===== src/rtl/ber_pkg.sv =====
// Shared types and width helpers for the PRBS bit-error-rate monitor.
// Optional build macro used by ber_lane: BER_POLARITY_DETECT_EN.
package ber_pkg;

  typedef enum logic [0:0] {
    SEARCH = 1'b0,
    LOCKED = 1'b1
  } lane_state_t;

  // Width of a latency index into a MAX_LAT-deep reference buffer.
  function automatic int lat_w(input int max_lat);
    return (max_lat > 1) ? $clog2(max_lat) : 1;
  endfunction

endpackage


===== src/rtl/ber_lane.sv =====
// One monitor lane: reference buffer read, latency search / lock FSM, window and BER counters.
// BER_POLARITY_DETECT_EN defined: SEARCH also locks onto an inverted stream.
//
//   state  | meaning
//   SEARCH | stepping candidate latency until ALIGN_BITS consecutive agreements
//   LOCKED | counting compared bits and errors; LOSS_ERR errors in one window drop lock
module ber_lane
  import ber_pkg::*;
#(
  parameter int MAX_LAT    = 64,
  parameter int CNT_W      = 32,
  parameter int ALIGN_BITS = 128,
  parameter int LOSS_ERR   = 8,
  parameter int LW         = lat_w(MAX_LAT)
) (
  input  logic             clk,
  input  logic             rstn,
  input  logic             en,
  input  logic             clear,
  input  logic             ref_bit,
  input  logic             ref_valid,
  input  logic             rx_bit,
  input  logic             rx_valid,
  input  logic [LW-1:0]    wp,
  input  logic [LW:0]      fill,
  output logic             locked,
  output logic             inverted,
  output logic [LW-1:0]    latency,
  output logic [CNT_W-1:0] bit_count,
  output logic [CNT_W-1:0] err_count
);

  localparam int MW = $clog2(ALIGN_BITS + 1);
  localparam int EW = $clog2(LOSS_ERR + 1);

  lane_state_t       state;
  logic [LW-1:0]     lat;
  logic              inv;
  logic [MW-1:0]     match_cnt;
  logic [MW-1:0]     win_bits;
  logic [EW-1:0]     win_errs;
  logic [MAX_LAT-1:0] ref_buf;
  logic [LW-1:0]     rd_idx;
  logic              do_cmp;
  logic              mis;

  always_ff @(posedge clk) begin
    if (en && ref_valid) ref_buf[wp] <= ref_bit;
  end

  // wp and fill are pre-write values, so a bit written this cycle is never read.
  assign rd_idx = wp - LW'(1) - lat;
  assign do_cmp = en && rx_valid && (fill > {1'b0, lat});
  assign mis    = rx_bit ^ ref_buf[rd_idx] ^ inv;

`ifdef BER_POLARITY_DETECT_EN
  logic [MW-1:0] mis_cnt;
`else
  assign inv = 1'b0;
`endif

  always_ff @(posedge clk or negedge rstn) begin
    if (!rstn) begin
      state     <= SEARCH;
      lat       <= '0;
      match_cnt <= '0;
      win_bits  <= '0;
      win_errs  <= '0;
`ifdef BER_POLARITY_DETECT_EN
      inv       <= 1'b0;
      mis_cnt   <= '0;
`endif
    end else if (do_cmp) begin
      case (state)
        SEARCH: begin
`ifdef BER_POLARITY_DETECT_EN
          // A run only moves the latency once it is broken by the opposite sense.
          if (!mis) begin
            mis_cnt <= '0;
            if (mis_cnt != '0) begin
              lat       <= lat + LW'(1);
              match_cnt <= '0;
            end else if (match_cnt == MW'(ALIGN_BITS - 1)) begin
              state     <= LOCKED;
              match_cnt <= '0;
              win_bits  <= '0;
              win_errs  <= '0;
            end else begin
              match_cnt <= match_cnt + MW'(1);
            end
          end else begin
            match_cnt <= '0;
            if (match_cnt != '0) begin
              lat     <= lat + LW'(1);
              mis_cnt <= '0;
            end else if (mis_cnt == MW'(ALIGN_BITS - 1)) begin
              state    <= LOCKED;
              inv      <= 1'b1;
              mis_cnt  <= '0;
              win_bits <= '0;
              win_errs <= '0;
            end else begin
              mis_cnt <= mis_cnt + MW'(1);
            end
          end
`else
          if (mis) begin
            match_cnt <= '0;
            lat       <= lat + LW'(1);
          end else if (match_cnt == MW'(ALIGN_BITS - 1)) begin
            state     <= LOCKED;
            match_cnt <= '0;
            win_bits  <= '0;
            win_errs  <= '0;
          end else begin
            match_cnt <= match_cnt + MW'(1);
          end
`endif
        end
        LOCKED: begin
          if (mis && (win_errs == EW'(LOSS_ERR - 1))) begin
            state     <= SEARCH;
            lat       <= lat + LW'(1);
            match_cnt <= '0;
            win_bits  <= '0;
            win_errs  <= '0;
`ifdef BER_POLARITY_DETECT_EN
            inv       <= 1'b0;
            mis_cnt   <= '0;
`endif
          end else if (win_bits == MW'(ALIGN_BITS - 1)) begin
            win_bits <= '0;
            win_errs <= '0;
          end else begin
            win_bits <= win_bits + MW'(1);
            if (mis) win_errs <= win_errs + EW'(1);
          end
        end
        default: state <= SEARCH;
      endcase
    end
  end

  always_ff @(posedge clk or negedge rstn) begin
    if (!rstn) begin
      bit_count <= '0;
      err_count <= '0;
    end else if (en) begin
      if (clear) begin
        bit_count <= '0;
        err_count <= '0;
      end else if (do_cmp && (state == LOCKED)) begin
        if (bit_count != '1) bit_count <= bit_count + CNT_W'(1);
        if (mis && (err_count != '1)) err_count <= err_count + CNT_W'(1);
      end
    end
  end

  assign locked   = (state == LOCKED);
  assign inverted = inv;
  assign latency  = lat;

endmodule


===== src/rtl/prbs_ber_monitor.sv =====
// Multi-lane PRBS BER monitor: shared reference write pointer / fill level, one ber_lane per lane.
// Build macro BER_POLARITY_DETECT_EN enables inverted-polarity lock in each lane.
module prbs_ber_monitor
  import ber_pkg::*;
#(
  parameter int LANES      = 1,
  parameter int MAX_LAT    = 64,
  parameter int CNT_W      = 32,
  parameter int ALIGN_BITS = 128,
  parameter int LOSS_ERR   = 8
) (
  input  logic                            clk,
  input  logic                            rstn,
  input  logic                            en,
  input  logic                            clear,
  input  logic [LANES-1:0]                ref_bit,
  input  logic                            ref_valid,
  input  logic [LANES-1:0]                rx_bit,
  input  logic                            rx_valid,
  output logic [LANES-1:0]                lane_locked,
  output logic [LANES-1:0]                lane_inverted,
  output logic [LANES*lat_w(MAX_LAT)-1:0] lane_latency,
  output logic [LANES*CNT_W-1:0]          bit_count,
  output logic [LANES*CNT_W-1:0]          err_count
);

  localparam int LW = lat_w(MAX_LAT);
  localparam logic [LW:0] FILL_MAX = (LW + 1)'(MAX_LAT);

  logic [LW-1:0] wp;
  logic [LW:0]   fill;

  always_ff @(posedge clk or negedge rstn) begin
    if (!rstn) begin
      wp   <= '0;
      fill <= '0;
    end else if (en && ref_valid) begin
      wp <= wp + LW'(1);
      if (fill != FILL_MAX) fill <= fill + (LW + 1)'(1);
    end
  end

  for (genvar g = 0; g < LANES; g++) begin : g_lane
    ber_lane #(
      .MAX_LAT   (MAX_LAT),
      .CNT_W     (CNT_W),
      .ALIGN_BITS(ALIGN_BITS),
      .LOSS_ERR  (LOSS_ERR),
      .LW        (LW)
    ) u_lane (
      .clk      (clk),
      .rstn     (rstn),
      .en       (en),
      .clear    (clear),
      .ref_bit  (ref_bit[g]),
      .ref_valid(ref_valid),
      .rx_bit   (rx_bit[g]),
      .rx_valid (rx_valid),
      .wp       (wp),
      .fill     (fill),
      .locked   (lane_locked[g]),
      .inverted (lane_inverted[g]),
      .latency  (lane_latency[g*LW +: LW]),
      .bit_count(bit_count[g*CNT_W +: CNT_W]),
      .err_count(err_count[g*CNT_W +: CNT_W])
    );
  end

endmodule


===== config.mk =====
export PLATFORM = ihp-sg13g2
export DESIGN_NAME = prbs_ber_monitor
export DESIGN_NICKNAME = d
export VERILOG_FILES = /design/src/rtl/ber_pkg.sv /design/src/rtl/ber_lane.sv /design/src/rtl/prbs_ber_monitor.sv
export SDC_FILE = /design/constraint.sdc
export NUM_CORES = 1
export LEC_CHECK = 0
export ABC_CLOCK_PERIOD_IN_PS = 2400
export BUFFER_PORTS_ARGS = -buffer_cell sg13g2_buf_4
export CAP_MARGIN = 20
export CORE_MARGIN = 20
export CORE_UTILIZATION = 25
export CTS_BUF_LIST = sg13g2_buf_4
export CTS_CLUSTER_DIAMETER = 80
export DETAILED_ROUTE_END_ITERATION = 10
export GPL_ROUTABILITY_DRIVEN = 0
export GPL_TIMING_DRIVEN = 0
export SYNTH_ARGS = -nofsm -noshare
export SYNTH_HDL_FRONTEND = slang
export SYNTH_HIERARCHICAL = 1
export SYNTH_SLANG_ARGS = --single-unit

===== constraint.sdc =====
create_clock -name clk -period 2.4 [get_ports clk]
set_input_delay 0.48 -clock clk [delete_from_list [all_inputs] [get_ports clk]]
set_output_delay 0.48 -clock clk [all_outputs]
set_load 0.02 [all_outputs]

==> flow_metrics.py, run 1 <==
metrics = {
    "run_status": {
        "status": "finished, violations left",
        "violations": "fanout limit, setup timing",
    },
    "setup_path": {
        "cp-start-kind": "flip-flop",
        "crit_chain": "buf_8 -> nand2b_2 -> a221oi_1 -> buf_4 -> buf_8 -> o21ai_1 -> buf_1 -> nand3_1 -> nand3_1 -> nand3_1 -> buf_1 -> nand4_1 -> a221oi_1 -> buf_2 -> buf_8 -> buf_16 -> buf_16 -> buf_16 -> buf_16 -> buf_16 -> nand4_1 -> a21oi_1",
        "crit_slowest_cell": "dfrbpq_2",
        "worst-path-max-fanout": 8,
        "cp_data_arrival_time_ns": 2.80,
        "crit_path_end_kind": "flip-flop",
        "crit_top_cell": "buf_16",
        "crit_type": "reg2reg",
        "ff2ff_path_depth": 22,
        "slowest_delay_ns": 0.20,
        "cp.required_ns": 2.67,
    },
    "sta": {
        "setup_tns_ns": -3.62,
        "fin_ws_ns": -0.134,
        "finalSetupViolations": 54,
        "rsz0062_at_grt": "yes",
        "relSlewSlack_pct": 83.5,
        "fin_hold_ws_ns": 0.282,
        "fin_skew_ns": 0.0116,
        "period_minus_slack_ns": 2.53,
        "tightest_slew_ns": 0.412,
        "maxSlewViolCount": 0,
        "fmax_mhz": 395,
        "hold_viol": 0,
        "drv_fanout": 1,
        "layout_worst_path_cycle_share_pct": 106,
    },
    "grt": {
        "grtUsageTotal_pct": 5.66,
        "grt_pass1_vias": 8872,
        "grt_pass1_wl_mm": 63.3,
        "grt_max_degree": 17,
        "grt_overflow": 0,
        "antenna_found_initial": 0,
    },
    "logic_synthesis": {
        "yosysSeqAreaShare_pct": 45.4,
        "yosysWarnings": 4,
        "synth-simple-area-share_pct": 24.1,
        "synthCells": 1124,
        "netlist_area_um2": 18100,
        "synth-compound-area-share_pct": 11.0,
        "synth_flop_cell": "dfrbpq_1",
        "synth-seq-cells": 168,
        "synth_comb_area_leader": "simple AND/OR/NAND/NOR gates",
        "avgSynthCellArea_um2": 16.1,
        "synthMuxAreaShare_pct": 10.9,
        "synth_cell_types": 41,
        "synthXorXnorAreaFrac_pct": 2.24,
    },
    "clock_tree": {
        "cts-root-buf": "buf_4",
        "htree_levels": 5,
        "ctsHoldBuffers": 0,
        "clkSinkCount": 168,
        "tritoncts": "built",
        "path_clk_slew_ns": 0.04,
        "cts.path.max_buffers": 3,
        "cts_buffers": 49,
        "clk-insertion-delay-late_ns": 0.40,
    },
    "finish": {
        "fin_nets": 1487,
        "regArea_um2": 8250,
        "final_common_cell": "buf_1",
        "utilization_pct": 31.7,
        "n_antenna_cell": 0,
        "layout_common_cells": "176 x buf_1, 155 x dfrbpq_1, 132 x buf_4, 116 x o21ai_1, 113 x nor2_1",
        "drive_gt1_share_pct": 17.8,
        "multiInputGateArea_um2": 8890,
        "final_cells": 1485,
        "nFillCells": 4642,
        "syn2layout_area_growth_pct": 24.3,
    },
    "min_path": {
        "min_path_cells": 1,
        "holdCritPathClass": "reg2reg",
    },
    "floorplan": {
        "placementRows": 70,
        "die-area_um2": 95600,
        "die_w_um": 309,
        "ios": 80,
        "initial_core_util_pct": 25.5,
        "coreArea_um2": 71100,
        "well_tap_count": 0,
        "die_h_um": 309,
    },
    "drt": {
        "wl_per_cell_um": 28.4,
        "drc": 0,
        "avgViaCountPerCell": 6.20,
        "routed-wl-metal3_mm": 18.0,
        "wl_mm": 42.2,
        "ant_nets": 0,
        "wl_metal2_mm": 22.2,
        "drtPass1Iterations": 5,
        "dr_wl_metal4_mm": 2.02,
        "drt-initial-drc-count": 531,
        "vias": 9206,
    },
    "placement": {
        "dp.cells": 1330,
        "hpwlAfterDp_mm": 30.7,
        "portBuffers": 77,
    },
    "flow_run": {
        "drv_cap": 0,
    },
    "power_and_ir_drop": {
        "ir_worst_vdd_uv": 11100,
        "report.power.total_uw": 12600,
        "leakage_uw": 3.17,
        "power_density_nw_per_um2": 559,
    },
}
==> final timing paths <==
path	to	startpoint	slack (ns)
min	wp[5]	wp[5]	0.28
max	g_lane[0].u_lane/err_count[31]	g_lane[0].u_lane/latency[1]	-0.13
min in group asynchronous	g_lane[0].u_lane/err_count[18]	rstn	0.44
min reg2reg	wp[5]	wp[5]	0.28
max reg2reg	g_lane[0].u_lane/err_count[31]	g_lane[0].u_lane/latency[1]	-0.13
max in group asynchronous	g_lane[0].u_lane/latency[3]	rstn	1.22
==> report_power, final <==
part	internal (µW)	total [µW]	switching, µW
registers	4440	4690	246
logic	3530	6400	2870
clock network	757	1500	735
==> metrics by stage <==
stage	setup slack [ns]	area, µm²
2_1_floorplan	0.185	18600
3_3_place_gp	-0.360	19700
3_5_place_dp	-1.53	20200
4_1_cts	-0.0810	21900
5_1_grt	-0.307	22500
6_report	-0.134	22500
==> critical path: cells and delay by family, from the launching register on <==
| family | cells | cell delay (ns) |
|---|---|---|
| buffers and inverters | 12 | 1.09 |
| flip-flops | 1 | 0.20 |
| AND/OR/NAND/NOR | 6 | 0.62 |
| AO/OA/AOI/OAI | 4 | 0.51 |
==> cell families after synthesis <==
kind of cell | count (synthesis)
other | 2
XOR/XNOR | 28
flip-flops | 168
buffers and inverters | 132
multiplexers | 103
AND/OR/NAND/NOR | 492
AO/OA/AOI/OAI | 199
==> flip-flops by register name, summed over array words and instances, names as in the netlist <==
register,count
g_lane.u_lane/win_errs,4
g_lane.u_lane/err_count,32
g_lane.u_lane/locked,1
g_lane.u_lane/ref_buf,64
g_lane.u_lane/bit_count,32
g_lane.u_lane/match_cnt,8
g_lane.u_lane/win_bits,8
g_lane.u_lane/latency,6
wp,6
fill,7
==> final cells by class <==
class,count,share of cell area [%]
Multi-Input combinational cell,822,39.5
Timing Repair Buffer,252,13.3
Clock inverter,8,0.193
Clock buffer,49,3.16
Tie cell,65,2.09
Sequential cell,168,36.6
Buffer,77,4.07
Inverter,44,1.06
==> synthesized netlist by cell type, types with 2 or more instances <==
cell type	count	area share, %
nand4_1	23	1.4
nor4_2	2	0.24
nand2_1	88	3.5
nand2_2	3	0.18
nor2_1	115	4.6
and4_1	8	0.64
a21oi_1	36	1.8
and2_1	40	2.0
nor2b_1	36	1.8
nor3_1	27	1.4
a22oi_1	10	0.60
or4_1	4	0.32
nor2_2	3	0.18
nand2b_2	2	0.16
xnor2_1	21	1.7
buf_2	19	0.95
dfrbpq_1	168	45
or3_1	4	0.28
inv_1	44	1.3
o21ai_1	116	5.8
or2_1	6	0.30
xor2_1	7	0.56
buf_4	8	0.64
nand3_1	81	4.1
buf_8	8	1.0
nand3b_1	5	0.35
and3_1	17	1.2
a21oi_2	2	0.16
a21o_1	18	1.3
mux2_1	97	9.7
nand2b_1	19	0.95
nor4_1	7	0.42
mux4_1	5	1.1
buf_1	52	2.1
a221oi_1	17	1.4
==> layer usage <==
| layer | GRT usage (%) | part of all wire [%] | vias to the layer above |
|---|---|---|---|
| Metal1 | - | - | 4692 |
| Metal3 | 8.85 | 43 | 303 |
| Metal2 | 14.0 | 53 | 4211 |
| Metal4 | 0.309 | 4.8 | 0 |
| Metal5 | 0 | 0 | - |
==> repair_timing <==
action	CTS	global route
pin swaps	39	43
setup buffers	63	54
endpoints found under the setup margin	89	85
resized for setup	101	42
No activity file was read; power rests on OpenSTA's default activity.
==> run 2: changes to the inputs <==
CTS_BUF_LIST = sg13g2_buf_2 sg13g2_buf_4 sg13g2_buf_8   (was sg13g2_buf_4)
GPL_ROUTABILITY_DRIVEN = 1   (was 0)
==> flow_metrics.py, run 2 (synthesis gave the netlist of run 1 again) <==
metrics = {
    "run_status": {
        "status": "finished, violations left",
        "violations": "fanout limit, setup timing",
    },
    "finish": {
        "layout_common_cells": "183 x buf_1, 157 x dfrbpq_1, 116 x o21ai_1, 113 x nor2_1, 97 x mux2_1",
        "utilization_pct": 32.1,
        "final_common_cell": "buf_1",
        "fin_nets": 1489,
        "largest_reg_flops": 64,
        "largestRegisters": "g_lane.u_lane/ref_buf (64), g_lane.u_lane/bit_count (32), g_lane.u_lane/err_count (32)",
        "n_antenna_cell": 0,
        "regMostFlops": "g_lane.u_lane/ref_buf",
        "drive_gt1_share_pct": 16.5,
        "syn2layout_area_growth_pct": 26.0,
    },
    "floorplan": {
        "well_tap_count": 0,
        "ios": 80,
        "die_h_um": 309,
        "placementRows": 70,
        "initial_core_util_pct": 25.5,
        "die_w_um": 309,
        "coreArea_um2": 71100,
        "die-area_um2": 95600,
    },
    "drt": {
        "drt-initial-drc-count": 565,
        "drtPass1Iterations": 5,
        "vias": 9273,
        "avgViaCountPerCell": 6.24,
        "wl_mm": 42.7,
        "routed-wl-metal3_mm": 18.2,
        "ant_nets": 0,
        "dr_wl_metal4_mm": 1.87,
        "wl_per_cell_um": 28.7,
        "drc": 0,
        "wl_metal2_mm": 22.6,
    },
    "clock_tree": {
        "path_clk_slew_ns": 0.03,
        "cts.path.max_buffers": 3,
        "clk-insertion-delay-late_ns": 0.31,
        "ctsHoldBuffers": 0,
        "cts_buffers": 49,
        "cts-root-buf": "buf_8",
        "tritoncts": "built",
        "htree_levels": 5,
        "clkSinkCount": 168,
    },
    "setup_path": {
        "crit_slowest_cell": "dfrbpq_1",
        "cp-start-kind": "flip-flop",
        "crit_path_end_kind": "flip-flop",
        "crit_type": "reg2reg",
        "crit_top_cell": "and2_1",
        "cp_num_buf_inv": 7,
        "cp.required_ns": 2.59,
        "slowest_delay_ns": 0.21,
        "cp_data_arrival_time_ns": 2.69,
        "timing.rr.start": "wp[3]",
        "startpoint": "wp[3]",
        "cp_top_family": "simple AND/OR/NAND/NOR gates",
        "reg2reg_to": "g_lane[0].u_lane/latency[4]",
        "worst-path-max-fanout": 8,
        "ff2ff_path_depth": 18,
        "reg2reg_slack_ns": -0.10,
        "crit_chain": "buf_2 -> buf_1 -> nand2b_1 -> and2_1 -> or3_1 -> a21oi_1 -> a22oi_1 -> mux2_2 -> and2_1 -> a221oi_1 -> buf_2 -> buf_8 -> buf_16 -> buf_1 -> and2_1 -> buf_8 -> nand4_1 -> xnor2_1",
    },
    "power_and_ir_drop": {
        "switching_share_pct": 29.6,
        "p_clk_share_pct": 17.6,
        "leakage_uw": 3.16,
        "power_density_nw_per_um2": 592,
        "pwr-share-seq_pct": 34.9,
        "power.internal_uw": 9520,
        "combPwrFrac_pct": 47.4,
        "ir_worst_vdd_uv": 15800,
        "power_switching_uw": 3990,
    },
    "sta": {
        "hold_viol": 0,
        "relSlewSlack_pct": 83.4,
        "finalSetupViolations": 51,
        "maxSlewViolCount": 0,
        "tightest_slew_ns": 0.417,
        "drv_fanout": 1,
        "fin_hold_ws_ns": 0.277,
        "fin_ws_ns": -0.104,
        "rsz0062_at_grt": "yes",
        "period_minus_slack_ns": 2.50,
        "fmax_mhz": 399,
        "layout_worst_path_cycle_share_pct": 104,
        "fin_skew_ns": 0.00746,
    },
    "grt": {
        "antenna_found_initial": 0,
        "grt_pass1_vias": 8925,
        "grt_overflow": 0,
        "grtUsageTotal_pct": 5.70,
        "grt_pass1_wl_mm": 63.7,
        "grt_max_degree": 17,
    },
    "min_path": {
        "hp-start": "g_lane[0].u_lane/match_cnt[7]",
        "min_path_cells": 1,
        "whs_endpoint": "g_lane[0].u_lane/match_cnt[7]",
        "holdCritPathClass": "reg2reg",
    },
    "placement": {
        "gp_congestion": 0.458,
        "portBuffers": 77,
        "hpwlAfterDp_mm": 30.7,
    },
    "flow_run": {
        "drv_cap": 0,
    },
}
[run 2: changes by cell type in the layout (fill, tap and decap cells not counted), moves of 3 or more]
| cell | previous run | this run |
|---|---|---|
| and2_2 | 6 | 2 |
| buf_16 | 14 | 10 |
| buf_2 | 36 | 33 |
| and2_1 | 34 | 38 |
| nand2_2 | 14 | 8 |
| buf_8 | 20 | 72 |
| buf_4 | 132 | 82 |
| nand2_1 | 77 | 83 |
| buf_1 | 176 | 183 |
[run 2: power by group through the flow]
stage                     logic (µW)  clock network (µW)  registers [µW]
after floorplan                 3150                   0            4690
after global placement          4150                   0            4710
after detailed placement        4450                   0            4720
after CTS                       5890                2400            4720
after global routing            6850                2530            4760
final                           6410                2380            4720
[run 2: area by class of cell]
type | count | area [µm²]
clock inverter | 8 | 43.5
sequential | 168 | 8250
multi-input combinational | 822 | 8850
timing repair buffer | 253 | 2920
fill | 4618 | 48300
clock buffer | 49 | 1160
tie | 65 | 472
inverter | 44 | 240
buffer | 78 | 893
[run 2: what timing repair did]
item | 4_1_cts | 5_1_grt
endpoints found under the hold margin | 0 | 0
setup buffers | 66 | 52
endpoints found under the setup margin | 89 | 86
pin swaps | 42 | 36
resized for setup | 97 | 25
[run 2: metal layers]
metal | GRT usage (%) | vias up | part of all wire [%]
Metal5 | 0 | - | 0
Metal4 | 0.251 | 0 | 4.4
Metal3 | 8.95 | 294 | 43
Metal2 | 14.1 | 4281 | 53
Metal1 | - | 4698 | -
[run 2: stage by stage]
stage / TNS (ns) / instances / setup WS (ns) / area [µm²] / total power (µW)
after floorplan: 0 / 1187 / 0.185 / 18600 / 7830
after global placement: -17.46 / 1264 / -0.360 / 19700 / 8860
after detailed placement: -79.07 / 1330 / -1.53 / 20200 / 9180
after CTS: -0.870 / 1445 / -0.0812 / 22400 / 13000
after global routing: -16.25 / 1487 / -0.304 / 22800 / 14100
final: -2.49 / 1487 / -0.104 / 22800 / 13500
[run 2: worst max path at each step]
stage                                           to  slack (ns)  cells after the start
floorplan              g_lane[0].u_lane/latency[4]        0.18                     15
global placement    g_lane[0].u_lane/err_count[25]       -0.36                     13
detailed placement  g_lane[0].u_lane/err_count[31]       -1.53                     18
CTS                   g_lane[0].u_lane/win_errs[0]       -0.08                     21
global route           g_lane[0].u_lane/latency[5]       -0.30                     19
finish                 g_lane[0].u_lane/latency[4]       -0.10                     18
[run 2: worst reg2reg max path: cells and delay by family, from the launching register on]
kind	cells	stage delay [ns]
AO/OA/AOI/OAI	3	0.40
multiplexers	1	0.15
buffers and inverters	7	0.73
flip-flops	1	0.21
XOR/XNOR	1	0.12
AND/OR/NAND/NOR	6	0.77
==> run 3: changes to the inputs <==
ABC_CLOCK_PERIOD_IN_PS = 2900   (was 2400)
CORE_ASPECT_RATIO = 0.75   (was not set)
REMOVE_ABC_BUFFERS = 1   (was not set)
clock period = 2.9 ns   (was 2.4 ns; I/O delays follow)
==> flow_metrics.py, run 3 (synthesis gave the netlist of run 1 again) <==
metrics = {
    "floorplan": {
        "placementRows": 60,
        "die-area_um2": 95800,
        "coreArea_um2": 70400,
        "die_w_um": 351,
        "ios": 80,
        "die_h_um": 273,
        "initial_core_util_pct": 25.7,
        "well_tap_count": 0,
    },
    "setup_path": {
        "ff2ff_path_depth": 19,
        "worst-path-max-fanout": 8,
        "crit_path_end": "g_lane[0].u_lane/err_count[8]",
        "slowest_delay_ns": 0.23,
        "cp.required_ns": 3.09,
        "crit_type": "reg2reg",
        "cp_data_arrival_time_ns": 2.95,
        "crit_path_end_kind": "flip-flop",
        "cp_top_family": "buffers and inverters",
        "crit_slowest_cell": "dfrbpq_2",
        "timing.rr.start": "wp[0]",
        "reg2reg_to": "g_lane[0].u_lane/err_count[8]",
        "cp_num_buf_inv": 8,
        "startpoint": "wp[0]",
        "cp_num_cells": 19,
        "cp-start-kind": "flip-flop",
        "crit_top_cell": "buf_2",
        "crit_chain": "buf_4 -> nand2b_2 -> a221oi_1 -> buf_2 -> buf_2 -> o21ai_1 -> buf_2 -> and3_2 -> nor2_2 -> mux2_2 -> and2_1 -> a221oi_1 -> buf_4 -> buf_2 -> buf_2 -> and2_1 -> buf_2 -> a21oi_1 -> or3_1",
        "reg2reg_slack_ns": 0.14,
    },
    "grt": {
        "antenna_found_initial": 0,
        "grt_pass1_wl_mm": 60.6,
        "grt_overflow": 0,
        "grt_pass1_vias": 8643,
        "grt_max_degree": 17,
        "grtUsageTotal_pct": 5.34,
    },
    "clock_tree": {
        "clk-insertion-delay-late_ns": 0.31,
        "tritoncts": "built",
        "path_clk_slew_ns": 0.03,
        "htree_levels": 5,
        "ctsHoldBuffers": 0,
        "cts-root-buf": "buf_8",
        "clkSinkCount": 168,
        "cts_buffers": 49,
        "cts.path.max_buffers": 3,
    },
    "drt": {
        "avgViaCountPerCell": 6.30,
        "drc": 0,
        "ant_nets": 0,
        "vias": 8522,
        "wl_mm": 40.0,
        "drt-initial-drc-count": 406,
        "wl_per_cell_um": 29.6,
        "drtPass1Iterations": 5,
    },
    "placement": {
        "post-place-ws_ns": -0.741,
        "hpwlAfterDp_mm": 30.1,
        "place_area_um2": 19500,
        "gp_congestion": 0.484,
        "portBuffers": 78,
    },
    "finish": {
        "final_common_cell": "dfrbpq_1",
        "largestRegisters": "g_lane.u_lane/ref_buf (64), g_lane.u_lane/bit_count (32), g_lane.u_lane/err_count (32)",
        "multiInputGateArea_um2": 8740,
        "regArea_um2": 8240,
        "nFillCells": 4668,
        "fin_nets": 1354,
        "regMostFlops": "g_lane.u_lane/ref_buf",
        "largest_reg_flops": 64,
        "fin_area_um2": 21000,
        "layout_common_cells": "165 x dfrbpq_1, 116 x o21ai_1, 115 x nor2_1, 97 x mux2_1, 88 x nand2_1",
        "n_antenna_cell": 0,
        "syn2layout_area_growth_pct": 16.0,
        "drive_gt1_share_pct": 13.8,
        "utilization_pct": 29.8,
    },
    "sta": {
        "relSlewSlack_pct": 75.1,
        "hold_viol": 0,
        "drv_fanout": 1,
        "fin_skew_ns": 0.00866,
        "layout_worst_path_cycle_share_pct": 95.1,
        "period_minus_slack_ns": 2.76,
        "fmax_mhz": 363,
        "tightest_slew_ns": 0.624,
        "fin_ws_ns": 0.142,
        "finalSetupViolations": 0,
        "maxSlewViolCount": 0,
    },
    "power_and_ir_drop": {
        "leakage_uw": 3.20,
        "power_density_nw_per_um2": 448,
        "combPwrFrac_pct": 37.4,
        "power.internal_uw": 6480,
        "ir_worst_vdd_uv": 11200,
        "p_clk_share_pct": 21.1,
        "power_switching_uw": 2940,
        "switching_share_pct": 31.2,
        "pwr-share-seq_pct": 41.5,
    },
    "run_status": {
        "violations": "fanout limit",
        "status": "finished, violations left",
    },
    "min_path": {
        "holdCritPathClass": "reg2reg",
    },
    "flow_run": {
        "drv_cap": 0,
    },
}
## run 3: cell types whose count changed in the layout (fill, tap and decap cells not counted), moves of 6 or more
| cell | change |
|---|---|
| dfrbpq_2 | -8 |
| buf_8 | -21 |
| buf_2 | -6 |
| dfrbpq_1 | +8 |
| buf_16 | -10 |
| buf_1 | -103 |
## run 3: worst reg2reg max path, stage by stage (launching register included)
cell	delay [ns]
dfrbpq_2	0.23
buf_4	0.14
nand2b_2	0.08
a221oi_1	0.15
buf_2	0.13
buf_2	0.12
o21ai_1	0.07
buf_2	0.11
and3_2	0.11
nor2_2	0.10
mux2_2	0.21
and2_1	0.09
a221oi_1	0.15
buf_4	0.15
buf_2	0.11
buf_2	0.14
and2_1	0.15
buf_2	0.15
a21oi_1	0.08
or3_1	0.16
## run 3: final cells by class
class | count | area share, %
Clock inverter | 8 | 0.207
Clock buffer | 49 | 5.50
Inverter | 44 | 1.14
Multi-Input combinational cell | 822 | 41.6
Sequential cell | 168 | 39.2
Timing Repair Buffer | 196 | 10.2
Tie cell | 65 | 2.24
## run 3: through the flow
stage                     total power [µW]  hold WS [ns]  std cells  setup TNS (ns)
after floorplan                       5890         0.254       1099          -50.63
after global placement                6440         0.264       1177         -183.16
after detailed placement              7070         0.266       1275          -42.51
after CTS                             9240         0.277       1339               0
after global routing                  9860         0.286       1352         -0.0433
final                                 9420         0.276       1352               0
## run 3: metal layers
layer	global-route usage (%)	up-vias	part of all wire, %	wire length [µm]
Metal1	-	4415	-	-
Metal2	12.4	3932	51	20300
Metal3	9.29	173	47	18800
Metal4	0	2	2.4	943
Metal5	0	-	0.0075	3
## run 3: timing repair
action | 4_1_cts | 5_1_grt
gates resized for setup | 21 | 21
pin swaps | 4 | 10
endpoints found under the hold margin | 0 | 0
endpoints found under the setup margin | 87 | 75
setup buffers | 8 | 14
## run 3: worst min path at each step
stage,startpoint,endpoint,cells past startpoint
final,g_lane[0].u_lane/match_cnt[7],g_lane[0].u_lane/match_cnt[7],1
after global routing,g_lane[0].u_lane/match_cnt[7],g_lane[0].u_lane/match_cnt[7],1
after CTS,g_lane[0].u_lane/match_cnt[7],g_lane[0].u_lane/match_cnt[7],1
after detailed placement,g_lane[0].u_lane/match_cnt[7],g_lane[0].u_lane/match_cnt[7],1
after global placement,g_lane[0].u_lane/match_cnt[7],g_lane[0].u_lane/match_cnt[7],1
after floorplan,g_lane[0].u_lane/match_cnt[7],g_lane[0].u_lane/match_cnt[7],1
## run 3: power groups by stage
stage	clock network (µW)	logic, µW	registers (µW)
6_report	1980	3520	3910
5_1_grt	2110	3800	3950
4_1_cts	2010	3330	3900
3_5_place_dp	0	3150	3920
3_3_place_gp	0	2440	4000
2_1_floorplan	0	1940	3950
